[config.mk]
export PLATFORM = ihp-sg13g2
export DESIGN_NAME = cic_comb_chain
export DESIGN_NICKNAME = d
export VERILOG_FILES = /design/src/rtl/cic_pkg.sv /design/src/rtl/comb_stage.sv /design/src/rtl/cic_comb_chain.sv
export SDC_FILE = /design/constraint.sdc
export NUM_CORES = 1
export LEC_CHECK = 0
export CAP_MARGIN = 30
export CORE_ASPECT_RATIO = 1.75
export CORE_UTILIZATION = 25
export DETAILED_ROUTE_END_ITERATION = 16
export DONT_BUFFER_PORTS = 1
export GPL_TIMING_DRIVEN = 0
export SLEW_MARGIN = 20
export SYNTH_ARGS = -nofsm -noshare
export SYNTH_HDL_FRONTEND = slang
export SYNTH_SLANG_ARGS = --single-unit
[constraint.sdc]
create_clock -name clk -period 1.5 [get_ports clk]
set_clock_uncertainty 0.05 [all_clocks]
set_input_delay 0.15 -clock clk [delete_from_list [all_inputs] [get_ports clk]]
set_output_delay 0.15 -clock clk [all_outputs]
set_load 0.02 [all_outputs]
[src/rtl/cic_pkg.sv]
// -----------------------------------------------------------------------------
// cic_pkg
// Shared sizing helpers for the CIC comb chain.
//   clog2_min1 : ceil(log2(n)) with a floor of 1, so that 1-entry
//                structures still get a legal 1-bit index.
//   ch_bits_f  : width of the channel index (CH_BITS).
//   ptr_bits_f : width of a comb stage's circular history pointer.
// No ports (package).
// -----------------------------------------------------------------------------
package cic_pkg;

    function automatic int clog2_min1(input int n);
        return ($clog2(n) < 1) ? 1 : $clog2(n);
    endfunction

    function automatic int ch_bits_f(input int channels);
        return clog2_min1(channels);
    endfunction

    function automatic int ptr_bits_f(input int delay, input int channels);
        return clog2_min1(delay * channels);
    endfunction

    // Widths for the default configuration (1 channel, delay 1).
    localparam int DEFAULT_CH_BITS  = ch_bits_f(1);
    localparam int DEFAULT_PTR_BITS = ptr_bits_f(1, 1);

endpackage

[src/rtl/comb_stage.sv]
// -----------------------------------------------------------------------------
// comb_stage
// One comb section: y = x - x[n-DELAY] for the same channel, wrapping
// modulo 2^W. Channels arrive round-robin, so the sample DELAY steps back
// in the same channel is exactly DELAY*CHANNELS valid samples ago; a
// circular history of that depth therefore serves every channel.
// Ports:
//   clk, rst          : clock, synchronous active-high reset
//   i_data/i_valid/i_chan : incoming sample, its strobe and channel tag
//   o_data/o_valid/o_chan : registered difference, strobe and channel tag
// o_data/o_chan hold while o_valid is low.
// -----------------------------------------------------------------------------
module comb_stage
    import cic_pkg::*;
#(
    parameter int DELAY    = 1,
    parameter int CHANNELS = 1,
    parameter int W        = 10,
    parameter int CH_BITS  = 1
) (
    input  logic               clk,
    input  logic               rst,
    input  logic [W-1:0]       i_data,
    input  logic               i_valid,
    input  logic [CH_BITS-1:0] i_chan,
    output logic [W-1:0]       o_data,
    output logic               o_valid,
    output logic [CH_BITS-1:0] o_chan
);

    localparam int DEPTH    = DELAY * CHANNELS;
    localparam int PTR_BITS = ptr_bits_f(DELAY, CHANNELS);

    logic [W-1:0]        r_hist [DEPTH];
    logic [PTR_BITS-1:0] r_ptr;
    logic [W-1:0]        r_data;
    logic                r_valid;
    logic [CH_BITS-1:0]  r_chan;

    logic [W-1:0]        w_diff;
    logic [PTR_BITS-1:0] w_ptr_next;

    // Difference against the oldest history entry and next pointer value.
    always_comb begin
        w_diff     = i_data - r_hist[r_ptr];
        w_ptr_next = {PTR_BITS{1'b0}};
        if (r_ptr == PTR_BITS'(DEPTH - 1)) begin
            w_ptr_next = {PTR_BITS{1'b0}};
        end else begin
            w_ptr_next = r_ptr + PTR_BITS'(1);
        end
    end

    // History write, pointer advance and output register; only valid
    // samples touch the history so bubbles leave it intact.
    always_ff @(posedge clk) begin
        if (rst) begin
            for (int i = 0; i < DEPTH; i++) begin
                r_hist[i] <= {W{1'b0}};
            end
            r_ptr   <= {PTR_BITS{1'b0}};
            r_data  <= {W{1'b0}};
            r_valid <= 1'b0;
            r_chan  <= {CH_BITS{1'b0}};
        end else begin
            r_valid <= i_valid;
            if (i_valid) begin
                r_hist[r_ptr] <= i_data;
                r_ptr         <= w_ptr_next;
                r_data        <= w_diff;
                r_chan        <= i_chan;
            end
        end
    end

    assign o_data  = r_data;
    assign o_valid = r_valid;
    assign o_chan  = r_chan;

endmodule

[src/rtl/cic_comb_chain.sv]
// -----------------------------------------------------------------------------
// cic_comb_chain
// Cascade of STAGES comb sections over CHANNELS time-interleaved channels.
// Each valid input sample is tagged with a round-robin channel index; the
// result appears exactly STAGES cycles later with a one-cycle ready pulse.
// Ports:
//   clk        : clock (rising edge)
//   rst        : synchronous active-high reset, dominates valid
//   stream_in  : two's-complement sample of the current channel
//   valid      : stream_in carries a sample this cycle
//   stream_out : top OUT_BITS of the last stage output (held while ready=0)
//   chan_out   : channel index of stream_out (held while ready=0)
//   ready      : one-cycle strobe for stream_out/chan_out
// Build option: define CIC_COMB_ROUND_EN to round half-up instead of
// truncating when OUT_BITS < IN_BITS (no change in latency).
// -----------------------------------------------------------------------------
module cic_comb_chain
    import cic_pkg::*;
#(
    parameter int  STAGES   = 2,
    parameter int  DELAY    = 1,
    parameter int  CHANNELS = 1,
    parameter int  IN_BITS  = 10,
    parameter int  OUT_BITS = 10,
    localparam int CH_BITS  = ch_bits_f(CHANNELS)
) (
    input  logic                clk,
    input  logic                rst,
    input  logic [IN_BITS-1:0]  stream_in,
    input  logic                valid,
    output logic [OUT_BITS-1:0] stream_out,
    output logic [CH_BITS-1:0]  chan_out,
    output logic                ready
);

    logic [CH_BITS-1:0] r_chan;

    logic [IN_BITS-1:0] w_data  [STAGES+1];
    logic               w_valid [STAGES+1];
    logic [CH_BITS-1:0] w_chan  [STAGES+1];
    logic [IN_BITS-1:0] w_rounded;

    // Input channel counter: tags each valid sample, then steps round-robin.
    always_ff @(posedge clk) begin
        if (rst) begin
            r_chan <= {CH_BITS{1'b0}};
        end else if (valid) begin
            if (r_chan == CH_BITS'(CHANNELS - 1)) begin
                r_chan <= {CH_BITS{1'b0}};
            end else begin
                r_chan <= r_chan + CH_BITS'(1);
            end
        end
    end

    assign w_data[0]  = stream_in;
    assign w_valid[0] = valid;
    assign w_chan[0]  = r_chan;

    for (genvar g = 0; g < STAGES; g++) begin : g_stage
        comb_stage #(
            .DELAY    (DELAY),
            .CHANNELS (CHANNELS),
            .W        (IN_BITS),
            .CH_BITS  (CH_BITS)
        ) u_stage (
            .clk     (clk),
            .rst     (rst),
            .i_data  (w_data[g]),
            .i_valid (w_valid[g]),
            .i_chan  (w_chan[g]),
            .o_data  (w_data[g+1]),
            .o_valid (w_valid[g+1]),
            .o_chan  (w_chan[g+1])
        );
    end

`ifdef CIC_COMB_ROUND_EN
    // Half an output LSB is added before dropping the low bits.
    if (OUT_BITS < IN_BITS) begin : g_round
        assign w_rounded = w_data[STAGES] + (IN_BITS'(1) << (IN_BITS - OUT_BITS - 1));
    end else begin : g_no_round
        assign w_rounded = w_data[STAGES];
    end
`else
    assign w_rounded = w_data[STAGES];
`endif

    // The last stage register already holds between pulses, so the
    // outputs are taken straight from it to keep latency at STAGES.
    assign stream_out = w_rounded[IN_BITS-1 -: OUT_BITS];
    assign chan_out   = w_chan[STAGES];
    assign ready      = w_valid[STAGES];

endmodule

==> results of run 1 <==
## cell usage in the layout, fill, tap and decap left out, types with 5 or more instances in the layout
cell	instances
tiehi	42
nand2_1	39
dfrbpq_1	39
buf_1	37
a21oi_1	37
nor2_1	36
xnor2_1	22
nor2b_1	19
nand2b_1	18
o21ai_1	18
inv_1	17
buf_8	10
nor3_1	9
xor2_1	6
a21oi_2	5
## cell type report
| cell class | instances | area, sq um |
|---|---|---|
| fillers | 1214 | 12400 |
| multi-input cells | 240 | 2350 |
| flip-flops and latches | 42 | 2060 |
| tie cells | 43 | 312 |
| clock buffers | 9 | 212 |
| repair buffers | 24 | 174 |
| plain buffers | 15 | 127 |
| inverters | 11 | 59.9 |
| clock inverters | 6 | 32.7 |
## flip-flops by register name (all words and copies together), names as in the netlist
signal	cells
g_stage.u_stage.o_data	20
g_stage.u_stage.o_valid	2
g_stage.u_stage.r_hist	20
## worst min path at each step
stage	end
after floorplan	g_stage[0].u_stage.r_hist[0][0]$_SDFFCE_PN0P_
after global placement	g_stage[0].u_stage.r_hist[0][3]$_SDFFCE_PN0P_
after detailed placement	g_stage[0].u_stage.r_hist[0][5]$_SDFFCE_PN0P_
after CTS	g_stage[0].u_stage.r_hist[0][5]$_SDFFCE_PN0P_
after global routing	g_stage[0].u_stage.r_hist[0][8]$_SDFFCE_PN0P_
final	g_stage[0].u_stage.r_hist[0][0]$_SDFFCE_PN0P_
## layer usage
metal	vias up	track usage, %
Metal1	1171	-
Metal2	903	12.1
Metal3	53	5.58
Metal4	0	0.0161
Metal5	-	0
## repair_timing
action,4_1_cts,5_1_grt
endpoints found under the hold margin,0,0
setup buffers,2,10
pin swaps,4,13
gates resized for setup,4,4
gates cloned,0,0
hold buffers,0,0
setup endpoints to repair,6,4
## per-stage QoR
step	hold slack, ns	cell area [sq um]	utilization (%)	setup TNS, ns	total power (W)
floorplan	0.210	4880	-	0	0.00188
global placement	0.214	4880	27.6	-0.196	0.00193
detailed placement	0.220	4960	28.1	-0.247	0.00194
CTS	0.0246	5240	29.6	0	0.00273
global route	0.0249	5330	30.1	-0.0140	0.00282
finish	0.0394	5330	30.1	0	0.00271
## synth_stat cells (3+ instances only)
master	number
a21oi_1	38
a21oi_2	4
a221oi_1	4
and3_1	3
buf_1	13
dfrbpq_1	42
inv_1	11
nand2_1	39
nand2b_1	18
nand3b_1	4
nor2_1	37
nor2b_1	20
nor3_1	11
o21ai_1	18
xnor2_1	22
xor2_1	6
## power by group
group / internal (W) / switching (W) / total, W
combinational: 0.000138 / 0.000163 / 0.000301
sequential: 0.00160 / 0.0000474 / 0.00164
clock: 0.000453 / 0.000317 / 0.000770
total: 0.00219 / 0.000527 / 0.00271
## worst reg2reg max path, stage delays in order, from the launching register on
cell      delay (ns)
dfrbpq_1        0.21
nor2b_2         0.14
a221oi_1        0.11
nor3_2          0.14
or4_1           0.17
nand3_1         0.12
a21oi_2         0.11
mux2_1          0.18
a21oi_1         0.08
## logic make-up (layout without fill, tap and decap cells)
| kind of cell | after synthesis | count (layout) | synth area share, % |
|---|---|---|---|
| muxes | 2 | 2 | 0.792 |
| buffers and inverters | 26 | 65 | 4.08 |
| other | 2 | 43 | 0.317 |
| DFF | 42 | 42 | 44.9 |
| AOI/OAI and AO/OA | 66 | 66 | 14.1 |
| xor gates and xnor gates | 28 | 28 | 8.87 |
| and+or+nand+nor | 144 | 144 | 26.9 |
==> results_dict.tcl, run 1 <==
set metrics [dict create \
    final_cells 390 \
    synth.cell_area_sq_um 4580 \
    io_buffers 0 \
    vias 2127 \
    synth_area_leaders "dfrbpq_1, a21oi_1, xnor2_1, nand2_1, nor2_1" \
    clock.fmax_ghz 0.696 \
    finalCritPeriodShare_pct 95.8 \
    cts_tree "built" \
    hp-class "in2reg" \
    crit_path_start_kind "flip-flop" \
    root_buffer "buf_8" \
    crit_chain "nor2b_2 > a221oi_1 > nor3_2 > or4_1 > nand3_1 > a21oi_2 > mux2_1 > a21oi_1" \
    final_layout_size_suffix_gt1_share_pct 6.92 \
    crit_type "reg2reg" \
    power_density_nw_per_um2 509 \
    tightest_slew_ns 0.190 \
    dpl_worst_slack_ns -0.0871 \
    rr_worst_depth 8 \
    die_area_sq_um 29400 \
    cts_max_level 3 \
    ys_ff_latch 42 \
    avgRoutedWirePerCell_um 22.2 \
    synthToLayoutAreaGrowth_pct 16.4 \
    cpPeakStageDelay_ns 0.21 \
    rows 46 \
    r2r_start "g_stage[0].u_stage.r_hist[0][0]$_SDFFCE_PN0P_" \
    clkTransAtPathRegs_ns 0.03 \
    yosysSeqAreaShare_pct 44.9 \
    ios 25 \
    clk_latency_ns 0.17 \
    maxSlewHeadroom_pct 92.4 \
    yosysTopAreaCell "dfrbpq_1" \
    ys.flop_type "dfrbpq_1" \
    vias_per_cell 5.45 \
    hp-start "stream_in[0]" \
    yosysTopAreaCellShare_pct 44.9 \
    drv_fanout 0 \
    syn-mean-instance-area_sq_um 14.8 \
    first_global_vias 2049 \
    gr-total-overflow 0 \
    finalSetupViolations 0 \
    arrival_ns 1.43 \
    antenna_cells 0 \
    tapCellCount 0 \
    fp.dieH_um 214 \
    metal2_length_um 5010 \
    critPathBufInv 0 \
    critical_path.top_delay_family "simple AND/OR/NAND/NOR gates" \
    leakage_nw 784 \
    status "finished clean" \
    gp_congestion 0.463 \
    core-area_sq_um 17700 \
    drt_wl_total_um 8660 \
    initialDrtViolationCount 137 \
    crit_start "g_stage[0].u_stage.r_hist[0][0]$_SDFFCE_PN0P_" \
    cts_inserted_buffers 9 \
    regToRegEndpoint "g_stage[0].u_stage.o_data[7]$_SDFFE_PP0P_" \
    maxCapViolCount 0 \
    path_max_fanout 4 \
    ir_worst_vdd_uv 4230 \
    end_kind "flip-flop" \
    groute.usage.overall_pct 4.19 \
    drcViolationCount 0 \
    clock_sinks 42 \
    syn_inst 310 \
    grt_pass1_wl_um 13400 \
    setup_ws_ns 0.0634 \
    start_util_pct 25.9 \
    top_layer "Metal4" \
    dp_cells 363 \
    num-nets-final 399 \
    fin_crit_ns 1.44 \
    hpwl_um 6760 \
    finalHoldViolations 0 \
    antenna_found_initial 0 \
    cts.path.max_buffers 2 \
    slew_viol_final 0 \
    slowest_stage "dfrbpq_1" \
    grt_start_max_net_pins 9 \
    cp.required_ns 1.50 \
    ys_types 31 \
    yosysWarnings 1 \
    rrSetupSlack_ns 0.06 \
    critical_path_cell_count 8 \
    die_x_um 137 \
    worstHoldPathCells 2 \
    wl_metal4_um 412 \
    metal3WireLength_um 3240 \
    drtPass1Iterations 4 \
    crit_end "g_stage[0].u_stage.o_data[7]$_SDFFE_PP0P_" \
    ant_nets 0 \
]
(Power assumes the default switching activity.)
==> run 2, diff against run 1 <==
--- a/config.mk
+++ b/config.mk
@@ -6,7 +6,7 @@
 export NUM_CORES = 1
 export LEC_CHECK = 0
 export CAP_MARGIN = 30
-export CORE_ASPECT_RATIO = 1.75
+export CORE_ASPECT_RATIO = 2
 export CORE_UTILIZATION = 25
 export DETAILED_ROUTE_END_ITERATION = 16
 export DONT_BUFFER_PORTS = 1
==> run 2 against run 1 <==
Net effect: combinational power increased by 1%; design area increased by 0.75%; sequential share of layout area decreased by 0.22 points; die area increased by 0.69%; largest cell class unchanged; first-iteration DRC count decreased by 43%; sequential power about the same; sequential cell count unchanged; clock power decreased by 0.9%; count of clock-buffer cells in the layout unchanged; utilization decreased by 0.23 points; power about the same; critical path type unchanged; register-to-register slack about the same.
==> results_dict.tcl, run 2 (synthesis results as in run 1) <==
set metrics [dict create \
    status "finished clean" \
    groute.usage.overall_pct 4.24 \
    ant_nets 0 \
    rows 50 \
    multi_input_area_sq_um 2380 \
    antenna_cells 0 \
    cts_tree "built" \
    seq_power_share_pct 60.6 \
    rsz0062_at_grt "yes" \
    root_buffer "buf_8" \
    vias_per_cell 5.50 \
    cts_inserted_buffers 9 \
    power_density_nw_per_um2 505 \
    drv_fanout 0 \
    regToRegEndpoint "g_stage[0].u_stage.o_data[8]$_SDFFE_PP0P_" \
    critPathBufInv 0 \
    crit_end "g_stage[0].u_stage.o_data[8]$_SDFFE_PP0P_" \
    clock_sinks 42 \
    regArea_sq_um 2070 \
    slew_viol_final 0 \
    die_area_sq_um 29600 \
    core-area_sq_um 18000 \
    fin_crit_ns 1.44 \
    leakage_nw 797 \
    tightest_slew_ns 0.201 \
    critical_path_cell_count 8 \
    p_clk_share_pct 28.1 \
    rr_worst_depth 8 \
    gr-total-overflow 0 \
    path_max_fanout 4 \
    swShare_pct 19.3 \
    finalHoldViolations 0 \
    end_kind "flip-flop" \
    drtPass1Iterations 4 \
    layout_common_cells "tiehi, nand2_1, buf_1, dfrbpq_1, nor2_1" \
    maxSlewHeadroom_pct 92.0 \
    drcViolationCount 0 \
    fp.dieH_um 226 \
    clock.fmax_ghz 0.693 \
    crit_type "reg2reg" \
    cts_max_level 3 \
    crit_start "g_stage[0].u_stage.r_hist[0][1]$_SDFFCE_PN0P_" \
    antenna_found_initial 0 \
    pwr-share-comb_pct 11.3 \
    cp.required_ns 1.51 \
    first_global_vias 1987 \
    r2r_start "g_stage[0].u_stage.r_hist[0][1]$_SDFFCE_PN0P_" \
    whs_ns 0.0383 \
    arrival_ns 1.45 \
    hp-class "in2reg" \
    io_buffers 0 \
    slowest_stage "or4_1" \
    synthToLayoutAreaGrowth_pct 17.2 \
    finalSetupViolations 0 \
    clkTransAtPathRegs_ns 0.03 \
    num-nets-final 399 \
    grt_start_max_net_pins 9 \
    final_layout_size_suffix_gt1_share_pct 9.23 \
    ios 25 \
    gp_congestion 0.472 \
    ir_worst_vdd_uv 2370 \
    crit_path_start_kind "flip-flop" \
    start_util_pct 25.5 \
    initialDrtViolationCount 78 \
    final_common_cell "tiehi" \
    switching_power_w 0.000523 \
    p_int_w 0.00219 \
    vias 2144 \
    clk_latency_ns 0.17 \
    crit_top_cell "nor3_2" \
    grt_pass1_wl_um 13400 \
    finalCritPeriodShare_pct 96.2 \
    cpPeakStageDelay_ns 0.25 \
    hpwl_um 7070 \
    fin_setup_tns_ns 0 \
    drt_wl_total_um 8830 \
    rrSetupSlack_ns 0.06 \
    avgRoutedWirePerCell_um 22.6 \
    maxCapViolCount 0 \
    die_x_um 131 \
    fillCellCount 1246 \
    tapCellCount 0 \
    cts.path.max_buffers 2 \
    critical_path.top_delay_family "simple AND/OR/NAND/NOR gates" \
    crit_chain "nand2b_1 > a221oi_1 > nor3_2 > or4_1 > a22oi_1 > or2_1 > and3_1 > nor3_2" \
]
-- run 2: worst reg2reg max path, stage by stage, from the launching register on --
cell and delay [ns]:
dfrbpq_2 0.19, nand2b_1 0.11, a221oi_1 0.20, nor3_2 0.10, or4_1 0.25, a22oi_1 0.11
or2_1 0.13, and3_1 0.14, nor3_2 0.05
-- run 2: cell type report --
type                            instances  share of cell area (%)
Inverter                               11                    1.12
Timing Repair Buffer                   24                    3.24
Buffer                                 15                    2.37
Clock buffer                            9                    3.95
Sequential cell                        42                    38.5
Multi-Input combinational cell        240                    44.4
Clock inverter                          6                   0.608
Tie cell                               43                    5.81
-- run 2: layer usage --
| layer | up-vias | track usage, % | wire (um) |
|---|---|---|---|
| Metal5 | - | 0 | 0 |
| Metal4 | 0 | 0.270 | 426 |
| Metal3 | 47 | 5.16 | 3100 |
| Metal2 | 927 | 12.6 | 5290 |
| Metal1 | 1170 | - | - |
-- run 2: what timing repair did --
action / 4_1_cts / 5_1_grt
hold buffers: 0 / 0
cloned: 0 / 0
setup buffers: 3 / 9
endpoints found under the setup margin: 7 / 6
resized for setup: 4 / 13
pin swaps: 6 / 19
-- run 2: stage by stage --
step / instances / power (W) / instance area (sq um) / util [%] / setup slack [ns]
2_1_floorplan: 351 / 0.00188 / 4880 / - / 0.0929
3_3_place_gp: 351 / 0.00193 / 4880 / 27.2 / -0.0876
3_5_place_dp: 363 / 0.00195 / 4960 / 27.6 / -0.108
4_1_cts: 381 / 0.00273 / 5250 / 29.2 / 0.0124
5_1_grt: 390 / 0.00282 / 5370 / 29.9 / -0.0119
6_report: 390 / 0.00271 / 5370 / 29.9 / 0.0577
-- run 2: worst min-delay path by stage --
stage,slack (ns),from,cells past startpoint,to
6_report,0.04,stream_in[3],2,g_stage[0].u_stage.r_hist[0][3]$_SDFFCE_PN0P_
5_1_grt,0.02,stream_in[3],2,g_stage[0].u_stage.r_hist[0][3]$_SDFFCE_PN0P_
4_1_cts,0.03,stream_in[3],2,g_stage[0].u_stage.r_hist[0][3]$_SDFFCE_PN0P_
3_5_place_dp,0.22,stream_in[3],2,g_stage[0].u_stage.r_hist[0][3]$_SDFFCE_PN0P_
3_3_place_gp,0.21,stream_in[5],2,g_stage[0].u_stage.r_hist[0][5]$_SDFFCE_PN0P_
2_1_floorplan,0.21,stream_in[0],2,g_stage[0].u_stage.r_hist[0][0]$_SDFFCE_PN0P_
-- run 2: power groups by stage --
stage	logic [W]	clock network, W	registers (W)
final	0.000305	0.000763	0.00164
after global routing	0.000341	0.000832	0.00165
after CTS	0.000295	0.000789	0.00164
after detailed placement	0.000290	0	0.00166
after global placement	0.000272	0	0.00165
after floorplan	0.000235	0	0.00164
